This run uses the IHP SG13G2 PDK with a modified .lib file. The gates' delay, capacitance and power values were changed, so the results differ from those of the original IHP SG13G2. The other PDK files (.lef, .gds, wire RC) are unchanged.

`src/rtl/result_uart_tx.sv`:
```
// result_uart_tx
//   Transmit end of the host link. Takes sorted result words from the sorter
//   output stage and serialises each one onto the UART tx pin as DATA_WIDTH/8
//   bytes. Bytes go out least-significant first. Each byte is an 8N1 frame,
//   and the bits within a byte are sent LSB first.
//
// Ports
//   clk_i    system clock; all state changes on the rising edge
//   rst_ni   asynchronous active-low reset (release is expected to be synchronous)
//   data_i   result word to transmit
//   valid_i  data_i is valid
//   ready_o  a word can be accepted (high only while idle)
//   tx_o     registered UART serial output, idles high
//   busy_o   a word is being sent (state != IDLE)
//   words_o  count of fully transmitted words, wraps 0xFFFF -> 0
module result_uart_tx #(
    parameter int CLK_FREQ_HZ = 25_000_000,
    parameter int BAUD_RATE   = 115_200,
    parameter int DATA_WIDTH  = 32
) (
    input  logic                  clk_i,
    input  logic                  rst_ni,
    input  logic [DATA_WIDTH-1:0] data_i,
    input  logic                  valid_i,
    output logic                  ready_o,
    output logic                  tx_o,
    output logic                  busy_o,
    output logic [15:0]           words_o
);

    localparam int CLKS_PER_BIT = CLK_FREQ_HZ / BAUD_RATE;
    localparam int BYTES        = DATA_WIDTH / 8;
    localparam int CNT_W        = (CLKS_PER_BIT < 2) ? 1 : $clog2(CLKS_PER_BIT);
    localparam int BYTE_W       = (BYTES < 2) ? 1 : $clog2(BYTES);

    localparam logic [CNT_W-1:0]  BAUD_LAST = CNT_W'(CLKS_PER_BIT - 1);
    localparam logic [BYTE_W-1:0] BYTE_LAST = BYTE_W'(BYTES - 1);

    if (CLKS_PER_BIT < 2) begin : g_bad_baud
        $error("result_uart_tx: CLK_FREQ_HZ/BAUD_RATE must be at least 2");
    end
    if ((DATA_WIDTH < 8) || (DATA_WIDTH % 8 != 0)) begin : g_bad_width
        $error("result_uart_tx: DATA_WIDTH must be a non-zero multiple of 8");
    end

    typedef enum logic [1:0] {
        IDLE,
        START,
        DATA,
        STOP
    } state_t;

    state_t                  state_q;
    logic [CNT_W-1:0]        baud_q;
    logic [2:0]              bit_q;
    logic [BYTE_W-1:0]       byte_q;
    logic [DATA_WIDTH-1:0]   shift_q;
    logic                    tx_q;
    logic [15:0]             words_q;
    logic                    bit_end;
    logic                    accept;

    assign bit_end = (baud_q == BAUD_LAST);
    assign accept  = valid_i && (state_q == IDLE);

    assign ready_o = (state_q == IDLE);
    assign busy_o  = (state_q != IDLE);
    assign tx_o    = tx_q;
    assign words_o = words_q;

    // Word buffer. It is loaded only on acceptance, so changes on data_i
    // mid-frame cannot reach the line. It shifts right once per data bit.
    // After 8 shifts the next byte sits in bits [7:0].
    always_ff @(posedge clk_i) begin
        if (accept) begin
            shift_q <= data_i;
        end else if ((state_q == DATA) && bit_end) begin
            shift_q <= shift_q >> 1;
        end
    end

    // Frame sequencer. tx_q is loaded one edge ahead of each bit period, so
    // every level on the line is held for exactly CLKS_PER_BIT cycles.
    always_ff @(posedge clk_i or negedge rst_ni) begin
        if (!rst_ni) begin
            state_q <= IDLE;
            baud_q  <= '0;
            bit_q   <= '0;
            byte_q  <= '0;
            tx_q    <= 1'b1;
            words_q <= '0;
        end else begin
            case (state_q)
                IDLE: begin
                    if (valid_i) begin
                        state_q <= START;
                        baud_q  <= '0;
                        byte_q  <= '0;
                        tx_q    <= 1'b0;
                    end
                end
                START: begin
                    if (bit_end) begin
                        baud_q  <= '0;
                        bit_q   <= '0;
                        state_q <= DATA;
                        tx_q    <= shift_q[0];
                    end else begin
                        baud_q <= baud_q + CNT_W'(1);
                    end
                end
                DATA: begin
                    if (bit_end) begin
                        baud_q <= '0;
                        if (bit_q == 3'd7) begin
                            state_q <= STOP;
                            tx_q    <= 1'b1;
                        end else begin
                            bit_q <= bit_q + 3'd1;
                            // shift_q moves right on this same edge, so the
                            // next bit is still at index 1 here
                            tx_q  <= shift_q[1];
                        end
                    end else begin
                        baud_q <= baud_q + CNT_W'(1);
                    end
                end
                STOP: begin
                    if (bit_end) begin
                        baud_q <= '0;
                        if (byte_q != BYTE_LAST) begin
                            // the next byte's start bit follows directly, with no idle gap
                            byte_q  <= byte_q + BYTE_W'(1);
                            state_q <= START;
                            tx_q    <= 1'b0;
                        end else begin
                            state_q <= IDLE;
                            words_q <= words_q + 16'd1;
                        end
                    end else begin
                        baud_q <= baud_q + CNT_W'(1);
                    end
                end
                default: begin
                    state_q <= IDLE;
                    tx_q    <= 1'b1;
                end
            endcase
        end
    end

endmodule
```
`config.mk`:
```
export PLATFORM = ihp-sg13g2
export DESIGN_NAME = result_uart_tx
export DESIGN_NICKNAME = d
export VERILOG_FILES = /design/src/rtl/result_uart_tx.sv
export SDC_FILE = /design/constraint.sdc
export NUM_CORES = 1
export LEC_CHECK = 0
export BUFFER_PORTS_ARGS = -buffer_cell sg13g2_buf_2
export CORE_AREA = 18 18 195 128
export CTS_CLUSTER_SIZE = 7
export DETAILED_ROUTE_END_ITERATION = 12
export DIE_AREA = 0 0 213 146
export GPL_TIMING_DRIVEN = 0
export LIB_FILES = /design/modified/sg13g2_stdcell_typ_1p20V_25C.lib
export PLACE_DENSITY = 0.64
export SYNTH_ARGS = -nofsm -noshare
export SYNTH_HDL_FRONTEND = slang
export SYNTH_SLANG_ARGS = --single-unit
```
`constraint.sdc`:
```
create_clock -name clk_i -period 1.55 [get_ports clk_i]
set_input_delay 0.31 -clock clk_i [delete_from_list [all_inputs] [get_ports clk_i]]
set_output_delay 0.31 -clock clk_i [all_outputs]
set_load 0.01 [all_outputs]
```
`ihp-sg13g2_excerpts/config.mk`:
```
# Excerpt of ihp-sg13g2/config.mk
# A value set with ?= is a default, which the design's own settings replace.
export DONT_USE_CELLS += \
sg13g2_lgcp_1 \
sg13g2_sighold \
sg13g2_slgcp_1 \
sg13g2_dfrbp_2
export IO_PLACER_V ?= Metal2
export IO_PLACER_H ?= Metal3
export CORE_MARGIN ?= 17.5
export PLACE_DENSITY ?= 0.65
export MIN_ROUTING_LAYER    ?= Metal2
export MAX_ROUTING_LAYER    ?= Metal5
```
`ihp-sg13g2_excerpts/tech.lef`:
```
# Excerpt of ihp-sg13g2/lef/sg13g2_tech.lef
LAYER Metal1
  TYPE ROUTING ;
  DIRECTION HORIZONTAL ;
  PITCH 0.42 ;
  WIDTH 0.16 ;
END Metal1
LAYER Metal2
  TYPE ROUTING ;
  DIRECTION VERTICAL ;
  PITCH 0.48 ;
  WIDTH 0.20 ;
END Metal2
LAYER Metal3
  TYPE ROUTING ;
  DIRECTION HORIZONTAL ;
  PITCH 0.42 ;
  WIDTH 0.20 ;
END Metal3
LAYER Metal4
  TYPE ROUTING ;
  DIRECTION VERTICAL ;
  PITCH 0.48 ;
  WIDTH 0.20 ;
END Metal4
LAYER Metal5
  TYPE ROUTING ;
  DIRECTION HORIZONTAL ;
  PITCH 0.42 ;
  WIDTH 0.20 ;
END Metal5
# Excerpt of ihp-sg13g2/lef/sg13g2_stdcell.lef
SITE CoreSite
  CLASS CORE ;
  SIZE 0.48 BY 3.78 ;
END CoreSite
```
`ihp-sg13g2_excerpts/setRC.tcl`:
```
# Excerpt of ihp-sg13g2/setRC.tcl
# Resistance in kohm and capacitance in pF, per um of wire. Final timing uses extracted values instead.
set_layer_rc -layer Metal2 -resistance 2.53519E-03 -capacitance 1.69121E-04
set_layer_rc -layer Metal3 -resistance 1.54329E-03 -capacitance 1.82832E-04
set_layer_rc -layer Metal4 -resistance 6.31424E-04 -capacitance 1.66454E-04
set_layer_rc -layer Metal5 -resistance 6.84051E-04 -capacitance 8.57431E-05
set_wire_rc -signal -resistance 2.07259E-03 -capacitance 1.73072E-04
set_wire_rc -clock -resistance 2.48603E-03 -capacitance 1.44812E-04
```
`ihp-sg13g2_excerpts/modified/cells.lib`:
```
/* modified .lib: these are not the original PDK's values */
/* An excerpt, not the whole library; the values are the modified ones that the flow read. It holds,
   for a selection of cell families, the type with the most total area after synthesis (run 1). It
   also covers part of the worst setup path after synthesis (run 1). Some of that path's arcs have
   their delay table, with only the index points near the path's slews and loads. Of an arc's
   conditions, only those that set its delay on the path are kept. The other tables are samples, cut
   to their first index points. Other cells, attributes and tables are omitted. */
/* /design/modified/sg13g2_stdcell_typ_1p20V_25C.lib (modified) */
library (sg13g2_stdcell_typ_1p20V_25C) {
  delay_model : table_lookup;
  capacitive_load_unit (1,pf);
  leakage_power_unit : "1pW";
  time_unit : "1ns";
  voltage_unit : "1V";
  input_threshold_pct_fall : 50;
  input_threshold_pct_rise : 50;
  nom_voltage : 1.2;
  output_threshold_pct_fall : 50;
  output_threshold_pct_rise : 50;
  slew_lower_threshold_pct_fall : 20;
  slew_lower_threshold_pct_rise : 20;
  slew_upper_threshold_pct_fall : 80;
  slew_upper_threshold_pct_rise : 80;
  power_lut_template (POWER_7x7ds1) {
    variable_1 : input_transition_time;
    variable_2 : total_output_net_capacitance;
  }
  lu_table_template (TIMING_DELAY_7x7ds1) {
    variable_1 : input_net_transition;
    variable_2 : total_output_net_capacitance;
  }
  power_lut_template (passive_POWER_7x1ds1) {
    variable_1 : input_transition_time;
  }
  cell (sg13g2_a221oi_1) {
    area : 14.5152;
    cell_leakage_power : 219.42;
    pin (Y) {
      direction : "output";
      function : "!((A1*A2)+(B1*B2)+C1)";
      max_capacitance : 0.3;
      timing () {
        related_pin : "A1";
        timing_sense : negative_unate;
        timing_type : combinational;
        cell_rise (TIMING_DELAY_7x7ds1) {
          index_1 ("0.0186, 0.0966, 0.174");
          index_2 ("0.001, 0.0234, 0.039");
          values ( \
            "0.114265, 0.328865, 0.476065", \
            "0.144597, 0.361446, 0.509013", \
            "0.165648, 0.386006, 0.533886" \
          );
        }
      }
      internal_power () {
        related_pin : "C1";
        rise_power (POWER_7x7ds1) {
          index_1 ("0.0186, 0.0966");
          index_2 ("0.001, 0.0234, 0.039");
          values ( \
            "0.00269379, 0.00291965, 0.0029204", \
            "0.00259022, 0.0027469, 0.0027719" \
          );
        }
      }
    }
    pin (A1) {
      direction : "input";
      capacitance : 0.00264023;
    }
    pin (A2) {
      direction : "input";
      capacitance : 0.0026722;
    }
    pin (B1) {
      direction : "input";
      capacitance : 0.00260283;
    }
    pin (B2) {
      direction : "input";
      capacitance : 0.00268833;
    }
    pin (C1) {
      direction : "input";
      capacitance : 0.00254175;
    }
  }
  cell (sg13g2_and2_1) {
    area : 9.072;
    cell_leakage_power : 144.491;
    pin (X) {
      direction : "output";
      function : "(A*B)";
      max_capacitance : 0.3;
    }
    pin (A) {
      direction : "input";
      capacitance : 0.00256799;
    }
    pin (B) {
      direction : "input";
      capacitance : 0.00256148;
    }
  }
  cell (sg13g2_and4_1) {
    area : 14.5152;
    pin (X) {
      direction : "output";
      function : "(A*B*C*D)";
      max_capacitance : 0.3;
      timing () {
        related_pin : "C";
        timing_sense : positive_unate;
        timing_type : combinational;
        cell_rise (TIMING_DELAY_7x7ds1) {
          index_1 ("0.0186, 0.0966, 0.174, 0.3294");
          index_2 ("0.001, 0.0234, 0.039");
          values ( \
            "0.177737, 0.286749, 0.345856", \
            "0.21482, 0.324211, 0.383736", \
            "0.243085, 0.353979, 0.413665", \
            "0.287586, 0.402617, 0.462765" \
          );
        }
      }
    }
    pin (A) {
      direction : "input";
      capacitance : 0.00239347;
    }
    pin (B) {
      direction : "input";
      capacitance : 0.00252075;
    }
    pin (C) {
      direction : "input";
      capacitance : 0.0025161;
    }
    pin (D) {
      direction : "input";
      capacitance : 0.00252414;
    }
  }
  cell (sg13g2_buf_1) {
    area : 7.2576;
    cell_leakage_power : 122.452;
    pin (X) {
      direction : "output";
      function : "A";
      max_capacitance : 0.3;
    }
    pin (A) {
      direction : "input";
      capacitance : 0.00194652;
    }
  }
  cell (sg13g2_buf_2) {
    area : 9.072;
    pin (X) {
      direction : "output";
      function : "A";
      max_capacitance : 0.6;
      timing () {
        related_pin : "A";
        timing_sense : positive_unate;
        timing_type : combinational;
        cell_rise (TIMING_DELAY_7x7ds1) {
          index_1 ("0.0186, 0.0966");
          index_2 ("0.001, 0.0468");
          values ( \
            "0.0712067, 0.160277", \
            "0.118756, 0.209198" \
          );
        }
      }
    }
    pin (A) {
      direction : "input";
      capacitance : 0.00225256;
    }
  }
  cell (sg13g2_dfrbpq_1) {
    area : 48.9888;
    cell_leakage_power : 663.671;
    pin (Q) {
      direction : "output";
      function : "IQ";
      max_capacitance : 0.3;
      timing () {
        related_pin : "CLK";
        timing_sense : non_unate;
        timing_type : rising_edge;
        cell_rise (TIMING_DELAY_7x7ds1) {
          index_1 ("0.0186, 0.0966");
          index_2 ("0.001, 0.0234, 0.039");
          values ( \
            "0.186011, 0.263652, 0.315198", \
            "0.230721, 0.309045, 0.360729" \
          );
        }
      }
    }
    pin (CLK) {
      direction : "input";
      capacitance : 0.00290816;
      internal_power () {
        rise_power (passive_POWER_7x1ds1) {
          index_1 ("0.0186, 0.0966, 0.174");
          values ( \
            "0.00894791, 0.00863501, 0.00865639" \
          );
        }
      }
    }
    pin (D) {
      direction : "input";
      capacitance : 0.0014906;
    }
    pin (RESET_B) {
      direction : "input";
      capacitance : 0.00534099;
    }
    ff (IQ,IQN) {
      clear : "RESET_B'";
      clocked_on : "CLK";
      next_state : "D";
    }
  }
  cell (sg13g2_inv_1) {
    area : 5.4432;
    cell_leakage_power : 73.0837;
    pin (Y) {
      direction : "output";
      function : "!(A)";
      max_capacitance : 0.3;
      timing () {
        related_pin : "A";
        timing_sense : negative_unate;
        timing_type : combinational;
        cell_rise (TIMING_DELAY_7x7ds1) {
          index_1 ("0.0186, 0.0966, 0.174");
          index_2 ("0.001, 0.0234");
          values ( \
            "0.0326979, 0.134986", \
            "0.0633351, 0.202533", \
            "0.0786403, 0.256038" \
          );
        }
      }
    }
    pin (A) {
      direction : "input";
      capacitance : 0.0025807;
    }
  }
  cell (sg13g2_mux2_1) {
    area : 18.144;
    cell_leakage_power : 219.242;
    pin (X) {
      direction : "output";
      function : "(!S*A0)+(S*A1)";
      max_capacitance : 0.3;
      timing () {
        related_pin : "A0";
        timing_sense : positive_unate;
        timing_type : combinational;
        cell_rise (TIMING_DELAY_7x7ds1) {
          index_1 ("0.0186, 0.0966");
          index_2 ("0.001, 0.0234, 0.039");
          values ( \
            "0.0676534, 0.128128, 0.16614", \
            "0.0980647, 0.158824, 0.196918" \
          );
        }
      }
    }
    pin (A0) {
      direction : "input";
      capacitance : 0.00286397;
    }
    pin (A1) {
      direction : "input";
      capacitance : 0.00297115;
    }
    pin (S) {
      direction : "input";
      capacitance : 0.00520182;
    }
  }
  cell (sg13g2_nand4_1) {
    area : 10.8864;
    cell_leakage_power : 128.201;
    pin (Y) {
      direction : "output";
      function : "!(A*B*C*D)";
      max_capacitance : 0.3;
      timing () {
        related_pin : "B";
        timing_sense : negative_unate;
        timing_type : combinational;
        cell_fall (TIMING_DELAY_7x7ds1) {
          index_1 ("0.0186, 0.0966");
          index_2 ("0.001, 0.0234");
          values ( \
            "0.10541, 0.368813", \
            "0.143715, 0.416213" \
          );
        }
      }
    }
    pin (A) {
      direction : "input";
      capacitance : 0.00281361;
    }
    pin (B) {
      direction : "input";
      capacitance : 0.00295013;
    }
    pin (C) {
      direction : "input";
      capacitance : 0.00296849;
    }
    pin (D) {
      direction : "input";
      capacitance : 0.00293935;
    }
  }
  cell (sg13g2_nor2b_1) {
    area : 9.072;
    pin (Y) {
      direction : "output";
      function : "!(A+!B_N)";
      max_capacitance : 0.3;
      timing () {
        related_pin : "B_N";
        timing_sense : positive_unate;
        timing_type : combinational;
        cell_rise (TIMING_DELAY_7x7ds1) {
          index_1 ("0.0186, 0.0966");
          index_2 ("0.001, 0.0234");
          values ( \
            "0.100647, 0.284479", \
            "0.147601, 0.331779" \
          );
        }
      }
    }
    pin (A) {
      direction : "input";
      capacitance : 0.00315736;
    }
    pin (B_N) {
      direction : "input";
      capacitance : 0.0024472;
    }
  }
  cell (sg13g2_nor4_1) {
    area : 10.8864;
    cell_leakage_power : 110.736;
    pin (Y) {
      direction : "output";
      function : "!(A+B+C+D)";
      max_capacitance : 0.3;
    }
    pin (A) {
      direction : "input";
      capacitance : 0.00322569;
    }
    pin (B) {
      direction : "input";
      capacitance : 0.00324324;
    }
    pin (C) {
      direction : "input";
      capacitance : 0.00321012;
    }
    pin (D) {
      direction : "input";
      capacitance : 0.0030592;
    }
  }
  cell (sg13g2_o21ai_1) {
    area : 9.072;
    cell_leakage_power : 159.566;
    pin (Y) {
      direction : "output";
      function : "!((A1+A2)*B1)";
      max_capacitance : 0.3;
      timing () {
        related_pin : "A1";
        timing_sense : negative_unate;
        timing_type : combinational;
        cell_rise (TIMING_DELAY_7x7ds1) {
          index_1 ("0.0186, 0.0966");
          index_2 ("0.001, 0.0234");
          values ( \
            "0.0922413, 0.308605", \
            "0.131581, 0.353324" \
          );
        }
      }
    }
    pin (A1) {
      direction : "input";
      capacitance : 0.00387728;
    }
    pin (A2) {
      direction : "input";
      capacitance : 0.00384169;
    }
    pin (B1) {
      direction : "input";
      capacitance : 0.00369107;
    }
  }
  cell (sg13g2_or3_1) {
    area : 12.7008;
    cell_leakage_power : 163.377;
    pin (X) {
      direction : "output";
      function : "(A+B+C)";
      max_capacitance : 0.3;
      timing () {
        related_pin : "A";
        timing_sense : positive_unate;
        timing_type : combinational;
        cell_rise (TIMING_DELAY_7x7ds1) {
          index_1 ("0.0186, 0.0966");
          index_2 ("0.001, 0.0234");
          values ( \
            "0.0916701, 0.18772", \
            "0.149728, 0.246337" \
          );
        }
      }
      internal_power () {
        related_pin : "C";
        rise_power (POWER_7x7ds1) {
          index_1 ("0.0186, 0.0966");
          index_2 ("0.001, 0.0234, 0.039");
          values ( \
            "0.00395535, 0.00427186, 0.00426305", \
            "0.00376127, 0.00399714, 0.00406798" \
          );
        }
      }
    }
    pin (A) {
      direction : "input";
      capacitance : 0.00303525;
    }
    pin (B) {
      direction : "input";
      capacitance : 0.00295733;
    }
    pin (C) {
      direction : "input";
      capacitance : 0.0028116;
    }
  }
  cell (sg13g2_tiehi) {
    area : 7.2576;
    cell_leakage_power : 70.26;
    pin (L_HI) {
      direction : "output";
      function : "1";
    }
  }
  cell (sg13g2_xnor2_1) {
    area : 14.5152;
    cell_leakage_power : 278.517;
    pin (Y) {
      direction : "output";
      function : "!(A^B)";
      max_capacitance : 0.3;
      timing () {
        related_pin : "B";
        timing_sense : positive_unate;
        timing_type : combinational;
        when : "A";
        cell_fall (TIMING_DELAY_7x7ds1) {
          index_1 ("0.174, 0.3294");
          index_2 ("0.001, 0.0234, 0.039");
          values ( \
            "0.111026, 0.195416, 0.252215", \
            "0.137554, 0.224292, 0.280947" \
          );
        }
      }
    }
    pin (A) {
      direction : "input";
      capacitance : 0.00612775;
    }
    pin (B) {
      direction : "input";
      capacitance : 0.00554626;
    }
  }
}
```
(results with the modified .lib)
=== After elaboration in Yosys (flattened, before gate mapping) ===
Index checks and enable logic that the tools add are counted.

* Bits of input ports: 35
* Output and inout port bits: 19
* Register bits after elaboration: 64
* Logic and storage cells: 65

* $add $sub $neg: 4
* Muxes and demuxes: 27
* Reduce and logical (&&, ||, !) cells: 13
* Bitwise gates (word level): 1
* Equality and inequality tests: 13

{| class="wikitable"
|+ Operator list
! kind !! number
|-
| 32-bit 2-to-1 mux || 2
|-
| 16-bit by 1-bit adder with 16-bit output (second input constant) || 1
|-
| 2-bit 2-to-1 mux || 8
|-
| 8-bit 2-to-1 mux || 2
|-
| 8-bit case mux with 2 select lines || 1
|-
| 2-bit != test (second input constant) || 7
|-
| 5-bit AND reduction || 2
|-
| 3-bit 2-to-1 mux || 3
|-
| 8-bit by 1-bit adder with 8-bit output (second input constant) || 1
|-
| 8-bit equality test (second input constant) || 1
|-
| 2-bit case mux with 4 select lines || 1
|-
| 4-bit AND reduction || 2
|-
| 2-bit nonzero test || 4
|-
| 1-bit 2-to-1 mux || 7
|-
| 3-bit case mux with 2 select lines || 1
|-
| 2-bit equality test (second input constant) || 2
|-
| 1-bit case mux with 4 select lines || 1
|-
| 2-bit case mux with 2 select lines || 1
|-
| 3-bit by 1-bit adder with 3-bit output (second input constant) || 1
|-
| 3-bit equality test (second input constant) || 1
|-
| 3-bit AND reduction || 1
|-
| 3-bit OR reduction || 1
|-
| 2-bit by 1-bit adder with 2-bit output (second input constant) || 1
|-
| 2-bit by 1-bit equality test with 1-bit output (second input constant) || 1
|-
| other kinds (4) || 5
|}

=== Logic depth before layout (Yosys ltp) ===
Gate-level depths: netlist (run 1).

* Depth in word-level cells: 4
* Gate-level depth with buffers: 8
* Gate-level depth less buffers: 5

=== Least setup slack after synthesis (run 1) ===
OpenSTA, ideal clock, no wires.

* Path type: reg2reg
* Start: register baud_q[6]
* End: register words_q[11] (netlist: words_o[11])
* Clock period less this slack: 1.495 ns
* Setup slack: 0.055 ns
* Arrival time: 1.348 ns
* Buffers on the path: 3
* Cell stages (with the launch flop): 8
* Library setup time: 0.147 ns
* Data required time: 1.403 ns
* Path through: dfrbpq_1 nor2b_1 and4_1 buf_2 buf_2 buf_2 nand4_1 xnor2_1

* Word-level cells in the longest chain between the ends: 2

{| class="wikitable"
|+ RTL lines
! what !! line !! text
|-
| from (decl) || 54 || <nowiki>logic [CNT_W-1:0] baud_q;</nowiki>
|-
| from (signal assigned) || 109 || <nowiki>baud_q <= baud_q + CNT_W'(1);</nowiki>
|-
| from (signal assigned) || 125 || <nowiki>baud_q <= baud_q + CNT_W'(1);</nowiki>
|-
| from (signal assigned) || 141 || <nowiki>baud_q <= baud_q + CNT_W'(1);</nowiki>
|-
| 8-bit equality test || 63 || <nowiki>assign bit_end = (baud_q == BAUD_LAST);</nowiki>
|-
| 3-bit AND reduction (no source line) || - ||
|-
| to (signal assigned) || 138 || <nowiki>words_q <= words_q + 16'd1;</nowiki>
|-
| to (decl) || 59 || <nowiki>logic [15:0] words_q;</nowiki>
|}

Every way passes these cells.
A chain may end at the register's enable or synchronous reset.

=== Worst setup path after layout (run 1) ===
* Start: register baud_q[6]
* End: register state_q[0]

* Word-level cells in the longest chain between the ends: 3
* Elaborated cells on any way between the ends: 5
* Those cells by class: eq/ne (4); reduce/logical (1)

{| class="wikitable"
|+ RTL lines
! what !! line !! text
|-
| 8-bit equality test (*) || 63 ||
|-
| 2-bit != test (no source line) || - ||
|-
| 5-bit AND reduction (no source line) (*) || - ||
|-
| to (signal assigned) || 86 || <nowiki>state_q <= IDLE;</nowiki>
|-
| to (signal assigned) || 96 || <nowiki>state_q <= START;</nowiki>
|-
| to (signal assigned) || 106 || <nowiki>state_q <= DATA;</nowiki>
|-
| to (decl) || 53 || <nowiki>state_t state_q;</nowiki>
|}

Every way passes the cells marked *; elsewhere a longest branch is shown, timed or not.

=== Use of the excerpt's cells after synthesis (run 1) ===
{| class="wikitable"
|+ Cells by type
! cell type !! number !! total area (um^2)
|-
| dfrbpq_1 || 64 || 3135.3
|-
| a221oi_1 || 31 || 450.0
|-
| or3_1 || 30 || 381.0
|-
| and2_1 || 39 || 353.8
|-
| nor4_1 || 32 || 348.4
|-
| xnor2_1 || 16 || 232.2
|-
| buf_1 || 28 || 203.2
|-
| inv_1 || 35 || 190.5
|-
| nand4_1 || 16 || 174.2
|-
| o21ai_1 || 10 || 90.7
|-
| mux2_1 || 4 || 72.6
|-
| and4_1 || 4 || 58.1
|-
| buf_2 || 5 || 45.4
|-
| nor2b_1 || 3 || 27.2
|-
| tiehi || 1 || 7.3
|-
| other types (16) || 73 || 685.7
|-
| total || 391 || 6455.5
|}

=== Cell delays on the worst setup path before layout (run 1) ===
OpenSTA, ideal clock, no wires.

* Path type: reg2reg
* Launch clock arrival: 0.0000 ns

{| class="wikitable"
|+ Arcs
! cell type !! timing arc !! edges !! slew at the input (ns) !! fanout !! load capacitance (pF) !! cell delay (ns) !! arrival at the output (ns)
|-
| dfrbpq_1 || CLK -> Q || rise -> rise || 0.0000 || 5 || 0.0171 || 0.2310 || 0.2310
|-
| nor2b_1 || B_N -> Y || rise -> rise || 0.0939 || 2 || 0.0056 || 0.1841 || 0.4150
|-
| and4_1 || C -> X || rise -> rise || 0.1045 || 1 || 0.0023 || 0.2240 || 0.6390
|-
| buf_2 || A -> X || rise -> rise || 0.0486 || 4 || 0.0082 || 0.1036 || 0.7426
|-
| buf_2 || A -> X || rise -> rise || 0.0383 || 10 || 0.0253 || 0.1307 || 0.8733
|-
| buf_2 || A -> X || rise -> rise || 0.0797 || 10 || 0.0296 || 0.1648 || 1.0381
|-
| nand4_1 || B -> Y || rise -> fall || 0.0913 || 1 || 0.0055 || 0.1960 || 1.2341
|-
| xnor2_1 || B -> Y || fall -> fall || 0.1802 || 1 || 0.0015 || 0.1140 || 1.3481
|}

* Arrival time: 1.3481 ns
* Data required time: 1.4034 ns
* Setup slack: 0.0553 ns

(results with the modified .lib)
==> results.json, run 1 <==
{
  "drcViolationCount": 0,
  "violations": "fanout limit, setup timing",
  "end_kind": "flip-flop",
  "crit_top_cell": "buf_16",
  "reg2reg_depth": 8,
  "clk_latency_ns": 0.36,
  "routed_wl_mm": 15.8,
  "finalSetupViolCount": 18,
  "synth.ff_latch_count": 64,
  "r2r_start": "baud_q[6]",
  "fin_crit_sh": 1.04,
  "place_inst": 513,
  "tapCellCount": 0,
  "final-hold-violation-count": 0,
  "max-vdd-ir-drop_v": 0.0135,
  "antenna_found_initial": 0,
  "cpPeakStageDelay_ns": 0.34,
  "worstReg2RegEnd": "state_q[0]",
  "syn_area_um2": 6460,
  "clock_sinks": 64,
  "pwr_density_cell_nw_per_um2": 355,
  "mostFrequentLayoutCell": "buf_2",
  "synthCells": 391,
  "syn_area_per_cell_um2": 16.5,
  "finalCriticalPeriod_ns": 1.61,
  "start_util": 0.345,
  "num-fill-cells": 1043,
  "slowest_stage": "and4_2",
  "grt_overflow": 0,
  "cp_max_fo": 8,
  "hp-class": "primary input to flip-flop",
  "required_ns": 1.76,
  "yosysWarnings": 1,
  "nets": 597,
  "first_iter_violations": 201,
  "ios": 54,
  "finClkSkew_ns": 0.00491,
  "layout_common_cells": "buf_2, buf_1, dfrbpq_1",
  "whs_ns": 0.199,
  "cts_max_path_buffers": 2,
  "numCtsBuffers": 17,
  "grt_pass1_vias": 3594,
  "rows": 28,
  "die_w_um": 213,
  "relSlewSlack": 0.858,
  "min_path_cells": 3,
  "num_antenna_cells": 0,
  "fmax_ghz": 0.621,
  "io_buffers": 52,
  "core_um2": 18700,
  "worstMarginPinSlew_ns": 0.356,
  "path_class": "flip-flop to flip-flop",
  "grt_usage": 0.0656,
  "dieArea_um2": 31100,
  "htree_levels": 4,
  "ys_types": 31,
  "path_clk_slew_ns": 0.04,
  "die_h_um": 146,
  "hold_end": "shift_q[31]",
  "area_growth_pct": 45.2,
  "grt_pass1_wl_mm": 23.4,
  "crit_path_start_kind": "flip-flop",
  "hp-start": "data_i[31]",
  "vias": 3387,
  "fin_cells": 560,
  "slew_viol_final": 0,
  "first_pass_iters": 4,
  "cts_tree": "done",
  "crit_buf_inv": 4,
  "outcome": "finished, violations left",
  "crit_start": "baud_q[6]",
  "wl_per_cell_um": 28.2,
  "r2r_slack_ns": -0.06,
  "gp_congestion": 0.473,
  "seq_area_frac_synth": 0.486,
  "crit_arrival_ns": 1.82,
  "crit_family": "simple AND/OR/NAND/NOR gates",
  "fin_ws_ns": -0.0605,
  "hpwl_mm": 10.9,
  "maxCapViolations": 0,
  "crit_chain": "nor2b_2 -> and4_2 -> buf_8 -> buf_16 -> buf_16 -> buf_16 -> nand4_1 -> a22oi_1",
  "antenna_left": 0,
  "viasPerCell": 6.05,
  "layout-drive-gt1-share": 0.304,
  "grt_max_degree": 17,
  "cts_root_buffer": "buf_8",
  "total_leakage_power_uw": 0.801,
  "drv_fanout": 1,
  "rsz0062_at_grt": "true"
}
==> where the power goes <==
part           total (uW)  switching [uW]  internal [uW]
clock network        1570             563           1010
logic                56.7            39.3           17.3
registers            1700               0           1700
total                3330             603           2720
==> per-layer routing <==
layer	wire length, um	share of wire	track usage
Metal2	8100	0.51	0.151
Metal3	7140	0.45	0.113
Metal4	539	0.034	0.00128
Metal5	5	0.00032	0
==> cell families after synthesis <==
group           after synthesis  share of synthesized area
other cells                   1                    0.00112
buf+inv                      71                     0.0762
flops                        64                      0.486
simple gates                177                      0.278
mux                           4                     0.0112
xor+xnor                     19                     0.0427
compound gates               55                      0.105
==> tightest hold or removal path, stage by stage <==
cell,delay [ns]
buf_2,0.08
nand2_1,0.06
o21ai_1,0.07
==> stage by stage <==
stage / total power [uW] / util / TNS, ns / area [um2] / setup WS [ns]
floorplan: 1730 / - / 0 / 6680 / 0.0553
global placement: 1760 / 0.383 / -8.76 / 7150 / -0.346
detailed placement: 1770 / 0.398 / -26.32 / 7440 / -0.720
CTS: 3350 / 0.474 / -0.0565 / 8870 / -0.0258
global route: 3420 / 0.501 / -2.59 / 9370 / -0.146
finish: 3330 / 0.501 / -0.477 / 9370 / -0.0605
==> timing repair <==
item	4_1_cts	5_1_grt
pin swaps	23	31
setup endpoints to repair	63	61
gates resized for setup	86	61
setup buffers	19	17
hold buffers	0	0
==> cell usage after synthesis <==
cell	number	area share
buf_4	2	0.0045
buf_2	5	0.0070
dfrbpq_1	64	0.49
nor4_1	32	0.054
nor2_2	1	0.0017
inv_1	35	0.030
buf_1	28	0.031
and4_1	4	0.0090
a21o_1	1	0.0020
nor3_2	1	0.0025
and2_1	39	0.055
a22oi_1	4	0.0067
tiehi	1	0.0011
or3_1	30	0.059
nand3b_1	2	0.0039
nand2_1	18	0.020
a21oi_1	9	0.013
xnor2_1	16	0.036
o21ai_1	10	0.014
nand3_1	11	0.015
nand2b_1	2	0.0028
a221oi_1	31	0.070
xor2_1	3	0.0067
and3_1	1	0.0020
nor3_1	7	0.0098
nor2_1	9	0.010
or2_1	1	0.0014
mux2_1	4	0.011
nor2b_1	3	0.0042
buf_8	1	0.0037
nand4_1	16	0.027
==> worst max-delay path by stage <==
stage | to | slack, ns | cells past startpoint
detailed placement | words_o[14] | -0.72 | 11
finish | state_q[0] | -0.06 | 8
CTS | shift_q[9] | -0.03 | 8
global route | words_o[11] | -0.15 | 5
floorplan | words_o[11] | 0.06 | 7
global placement | words_o[15] | -0.35 | 5
==> area by class of cell <==
| cell class | instances | area [um2] | share of cell area |
|---|---|---|---|
| Buffer | 32 | 419 | 0.0447 |
| Timing Repair Buffer | 125 | 1470 | 0.157 |
| Tie cell | 32 | 232 | 0.0248 |
| Multi-Input combinational cell | 255 | 3150 | 0.336 |
| Clock buffer | 17 | 749 | 0.0799 |
| Sequential cell | 64 | 3150 | 0.336 |
| Inverter | 35 | 201 | 0.0215 |
==> sequential cells by signal, summed over array words and instances (netlist names) <==
| register | count |
|---|---|
| shift_q | 32 |
| words_o | 16 |
| baud_q | 8 |
| bit_q | 3 |
| byte_q | 2 |
| state_q | 2 |
| tx_o | 1 |
No activity file was read; power rests on OpenSTA's default activity.
==> run 2, diff against run 1 <==
--- a/config.mk
+++ b/config.mk
@@ -13,6 +13,7 @@
 export GPL_TIMING_DRIVEN = 0
 export LIB_FILES = /design/modified/sg13g2_stdcell_typ_1p20V_25C.lib
 export PLACE_DENSITY = 0.64
+export SETUP_SLACK_MARGIN = 0.1
 export SYNTH_ARGS = -nofsm -noshare
 export SYNTH_HDL_FRONTEND = slang
 export SYNTH_SLANG_ARGS = --single-unit
(results with the modified .lib)
==> run 2 against run 1 <==
The flow still finishes with violations (fanout limit, setup timing). Non-clock buffer count is 17 higher. Maximum frequency is 12% lower. Clock skew is 0.0030 ns lower. Sequential power hardly changed. Critical endpoint is now words_o[2]. Largest power group unchanged.
==> results.json, run 2 (synthesized netlist as in run 1, its figures left out) <==
{
  "layout_common_cells": "buf_2, dfrbpq_1, buf_1",
  "drv_fanout": 1,
  "power_switching_share": 0.182,
  "grt_overflow": 0,
  "outcome": "finished, violations left",
  "path_clk_slew_ns": 0.04,
  "first_pass_iters": 5,
  "top_register": "shift_q",
  "vias": 3583,
  "crit_top_cell": "buf_2",
  "required_ns": 1.77,
  "cts_root_buffer": "buf_8",
  "max-vdd-ir-drop_v": 0.00281,
  "rsz0062_at_grt": "true",
  "grt_max_degree": 17,
  "numCtsBuffers": 17,
  "crit_chain": "nor2b_2 -> buf_1 -> and4_1 -> buf_8 -> buf_2 -> buf_16 -> buf_2 -> nand4_1 -> xnor2_1",
  "r2r_slack_ns": -0.27,
  "metal4_length_um": 527,
  "totalNegativeSetupSlack_ns": -8.89,
  "worstReg2RegEnd": "words_o[2]",
  "routed-wl-metal3_mm": 7.26,
  "start_util": 0.345,
  "slew_viol_final": 0,
  "crit_path_start_kind": "flip-flop",
  "io_buffers": 52,
  "fin_ws_ns": -0.271,
  "end_kind": "flip-flop",
  "grt_pass1_vias": 3686,
  "rows": 28,
  "fmax_ghz": 0.549,
  "cpPeakStageDelay_ns": 0.29,
  "r2r_start": "baud_q[6]",
  "tapCellCount": 0,
  "hpwl_mm": 11.2,
  "path_class": "flip-flop to flip-flop",
  "finalSetupViolCount": 58,
  "finalCriticalPeriod_ns": 1.82,
  "nets": 614,
  "core_um2": 18700,
  "clk_latency_ns": 0.36,
  "wl_per_cell_um": 29.6,
  "cts_tree": "done",
  "die_w_um": 213,
  "cp_max_fo": 4,
  "viasPerCell": 6.21,
  "fin_cells": 577,
  "worstSetupEndpoint": "words_o[2]",
  "mostFrequentLayoutCell": "buf_2",
  "gp_congestion": 0.471,
  "pwr-share-seq": 0.510,
  "final_cell_area_um2": 10100,
  "maxCapViolations": 0,
  "hp-start": "data_i[31]",
  "largest_register_ffs": 32,
  "pwr-share-comb": 0.017,
  "drcViolationCount": 0,
  "die_h_um": 146,
  "highest_layer": "Metal4",
  "grt_pass1_wl_mm": 25.4,
  "htree_levels": 4,
  "first_iter_violations": 262,
  "crit_start": "baud_q[6]",
  "pwr_density_cell_nw_per_um2": 330,
  "crit_arrival_ns": 2.04,
  "antenna_found_initial": 0,
  "internal-power_uw": 2720,
  "place_inst": 513,
  "place_area_um2": 7450,
  "clock_sinks": 64,
  "cts_max_path_buffers": 2,
  "slowest_stage": "and4_1",
  "hold_buffers": 0,
  "antenna_left": 0,
  "drt-metal2-wl_mm": 9.30,
  "fin_crit_sh": 1.17,
  "final-hold-violation-count": 0,
  "layout-drive-gt1-share": 0.338,
  "clkPwrFrac": 0.473,
  "reg2reg_depth": 9,
  "worstMarginPinSlew_ns": 0.311,
  "violations": "fanout limit, setup timing",
  "area_growth_pct": 56.3,
  "relSlewSlack": 0.876,
  "grt_usage": 0.0715,
  "pre_cts_slack_ns": -0.768,
  "dieArea_um2": 31100,
  "num_antenna_cells": 0,
  "total_leakage_power_uw": 0.770,
  "p_sw_uw": 607,
  "hp-class": "primary input to flip-flop",
  "ios": 54,
  "routed_wl_mm": 17.1,
  "finClkSkew_ns": 0.00187
}
-- run 2: worst min path at each step --
stage | endpoint | slack (ns) | cells after the start
after floorplan | tx_o | 0.32 | 1
after global placement | words_o[15] | 0.30 | 1
after detailed placement | words_o[15] | 0.32 | 1
after CTS | shift_q[31] | 0.21 | 3
after global routing | shift_q[31] | 0.22 | 3
final | shift_q[31] | 0.22 | 3
-- run 2: final cells by class --
cell class | count | area [um2]
fillers | 976 | 8600
multi-input cells | 255 | 3200
flip-flops and latches | 64 | 3150
repair buffers | 140 | 1930
clock buffers | 17 | 749
plain buffers | 34 | 619
tie cells | 32 | 232
inverters | 35 | 210
-- run 2: routing by layer --
metal,global-route usage,vias up
Metal1,-,1803
Metal2,0.176,1668
Metal3,0.116,112
Metal4,0.000853,0
Metal5,0,-
-- run 2: through the flow --
step / utilization / hold WS, ns / total power, uW
after detailed placement: 0.399 / 0.316 / 1770
after floorplan: - / 0.323 / 1730
after global routing: 0.540 / 0.224 / 3430
after global placement: 0.384 / 0.305 / 1760
after CTS: 0.500 / 0.209 / 3340
final: 0.540 / 0.217 / 3330
-- run 2: power by group through the flow --
stage / registers (uW) / clock network [uW] / logic (uW)
2_1_floorplan: 1720 / 0 / 14.2
3_3_place_gp: 1720 / 0 / 49.5
3_5_place_dp: 1720 / 0 / 54.3
4_1_cts: 1700 / 1590 / 54.6
5_1_grt: 1700 / 1670 / 63.8
6_report: 1700 / 1570 / 56.6
-- run 2: what timing repair did --
| action | in CTS | in global routing |
|---|---|---|
| hold endpoints to repair | 0 | 0 |
| pin swaps | 35 | 51 |
| resized for setup | 138 | 61 |
| endpoints found under the setup margin | 64 | 66 |
| setup buffers | 26 | 24 |
-- run 2: critical path: cells and delay by family (launching register included) --
kind          cells  cell delay, ns
buf+inv           5            0.66
xor+xnor          1            0.12
simple gates      3            0.67
flops             1            0.23
==> run 3, diff against run 2 <==
--- a/config.mk
+++ b/config.mk
@@ -6,13 +6,14 @@
 export NUM_CORES = 1
 export LEC_CHECK = 0
 export BUFFER_PORTS_ARGS = -buffer_cell sg13g2_buf_2
-export CORE_AREA = 18 18 195 128
+export CORE_AREA = 20 20 197 130
 export CTS_CLUSTER_SIZE = 7
 export DETAILED_ROUTE_END_ITERATION = 12
-export DIE_AREA = 0 0 213 146
+export DIE_AREA = 0 0 217 150
 export GPL_TIMING_DRIVEN = 0
 export LIB_FILES = /design/modified/sg13g2_stdcell_typ_1p20V_25C.lib
 export PLACE_DENSITY = 0.64
+export RECOVER_POWER = 100
 export SETUP_SLACK_MARGIN = 0.1
 export SYNTH_ARGS = -nofsm -noshare
 export SYNTH_HDL_FRONTEND = slang
(results with the modified .lib)
==> run 3 against run 2 <==
The flow still finishes with violations (fanout limit, setup timing). Routed wire length decreased by 4.8%. Setup slack improved by 0.18 ns. Sequential cell count unchanged. Non-clock buffer count grew 4. Critical path depth rose by 1. Sequential power is essentially flat.
==> results.json, run 3 (synthesized netlist as in run 1, its figures left out) <==
{
  "outcome": "finished, violations left",
  "violations": "fanout limit, setup timing",
  "cts_max_path_buffers": 2,
  "grt_max_degree": 17,
  "routed_wl_mm": 16.3,
  "cp_max_fo": 8,
  "rsz0062_at_grt": "true",
  "layout_common_cells": "buf_1, dfrbpq_1, buf_2",
  "fin_ws_ns": -0.0957,
  "nets": 618,
  "io_buffers": 52,
  "hold_buffers": 0,
  "final_cell_area_um2": 9930,
  "vias": 3503,
  "required_ns": 1.78,
  "crit_path_start_kind": "flip-flop",
  "tapCellCount": 0,
  "grt_overflow": 0,
  "place_area_um2": 7450,
  "die_w_um": 217,
  "cts_tree": "done",
  "end_kind": "flip-flop",
  "slew_viol_final": 0,
  "dieArea_um2": 32600,
  "path_class": "flip-flop to flip-flop",
  "final-hold-violation-count": 0,
  "numCtsBuffers": 17,
  "die_h_um": 150,
  "first_pass_iters": 4,
  "p_sw_uw": 602,
  "layout-drive-gt1-share": 0.289,
  "worstMarginPinSlew_ns": 0.333,
  "total_leakage_power_uw": 0.769,
  "core_um2": 18700,
  "antenna_found_initial": 0,
  "start_util": 0.345,
  "relSlewSlack": 0.867,
  "fin_cells": 581,
  "htree_levels": 4,
  "wl_per_cell_um": 28.0,
  "grt_usage": 0.0656,
  "pwr-share-seq": 0.511,
  "grt_pass1_vias": 3728,
  "path_clk_slew_ns": 0.04,
  "maxCapViolations": 0,
  "clk_latency_ns": 0.37,
  "hpwl_mm": 11.2,
  "finClkSkew_ns": 0.0192,
  "fmax_ghz": 0.608,
  "drcViolationCount": 0,
  "viasPerCell": 6.03,
  "place_inst": 512,
  "gp_congestion": 0.510,
  "ios": 54,
  "cts_root_buffer": "buf_8",
  "hp-class": "primary input to flip-flop",
  "antenna_left": 0,
  "pwr-share-comb": 0.017,
  "internal-power_uw": 2720,
  "num-fill-cells": 1033,
  "first_iter_violations": 179,
  "pwr_density_cell_nw_per_um2": 335,
  "num_antenna_cells": 0,
  "area_growth_pct": 53.8,
  "finalCriticalPeriod_ns": 1.65,
  "fin_crit_sh": 1.06,
  "max-vdd-ir-drop_v": 0.00806,
  "crit_arrival_ns": 1.87,
  "top_register": "shift_q",
  "finalSetupViolCount": 34,
  "grt_pass1_wl_mm": 24.1,
  "mostFrequentLayoutCell": "buf_1",
  "clkPwrFrac": 0.472,
  "rows": 28,
  "clock_sinks": 64,
  "whs_ns": 0.186,
  "drv_fanout": 1,
  "power_switching_share": 0.181,
  "largest_register_ffs": 32
}
-- run 3: cell types whose count changed in the layout (fill, tap and decap cells not counted), sizes merged --
cell,previous run,this run
buf,191,195
-- run 3: through the flow --
step | total power [uW] | setup TNS (ns) | worst slack (ns) | utilization
2_1_floorplan | 1730 | 0 | 0.0686 | -
3_3_place_gp | 1760 | -9.27 | -0.381 | 0.384
3_5_place_dp | 1770 | -30.40 | -0.778 | 0.398
4_1_cts | 3350 | -1.77 | -0.131 | 0.507
5_1_grt | 3420 | -6.12 | -0.206 | 0.531
6_report | 3320 | -1.40 | -0.0957 | 0.531
-- run 3: path summary, 6_finish.rpt --
path / end / cells after the start / slack [ns] / start
setup / recovery: shift_q[2] / 10 / -0.1 / baud_q[0]
hold / removal: shift_q[31] / 3 / 0.19 / data_i[31]
setup reg to reg: shift_q[2] / 10 / -0.1 / baud_q[0]
hold reg to reg: words_o[15] / 1 / 0.31 / words_o[15]
max in group asynchronous: state_q[0] / 4 / 0.40 / rst_ni
min in group asynchronous: words_o[8] / 2 / 0.35 / rst_ni
-- run 3: power by group through the flow --
stage | clock network (uW) | registers [uW] | logic, uW
final | 1570 | 1700 | 57.2
after CTS | 1600 | 1700 | 54.9
after floorplan | 0 | 1720 | 14.2
after global placement | 0 | 1720 | 49.5
after detailed placement | 0 | 1720 | 54.5
after global routing | 1650 | 1700 | 64.1
-- run 3: what timing repair did --
item                       CTS  global route
pin swaps                   44            48
setup buffers               30            25
gates cloned                 0             0
setup endpoints to repair   64            65
gates resized for setup    137            49
-- run 3: worst max-delay path, cell delays in order (launching register included) --
cell	delay, ns
dfrbpq_1	0.22
buf_8	0.10
nor2_2	0.10
nand4_1	0.23
buf_1	0.14
buf_2	0.11
buf_8	0.11
buf_16	0.10
buf_1	0.09
nor4_2	0.14
or3_1	0.19
-- run 3: area by class of cell --
type	count	area (um2)	area share
clock buffer	17	749	0.0755
multi-input combinational	255	3210	0.323
tie	32	232	0.0234
timing repair buffer	143	1810	0.182
buffer	35	582	0.0587
sequential	64	3150	0.317
inverter	35	205	0.0206
-- run 3: layer usage --
layer | wire [um] | global-route usage | part of all wire | vias to the layer above
Metal3 | 7490 | 0.114 | 0.46 | 87
Metal1 | - | - | - | 1808
Metal5 | 103 | 0 | 0.0063 | -
Metal4 | 508 | 0 | 0.031 | 7
Metal2 | 8180 | 0.153 | 0.50 | 1601
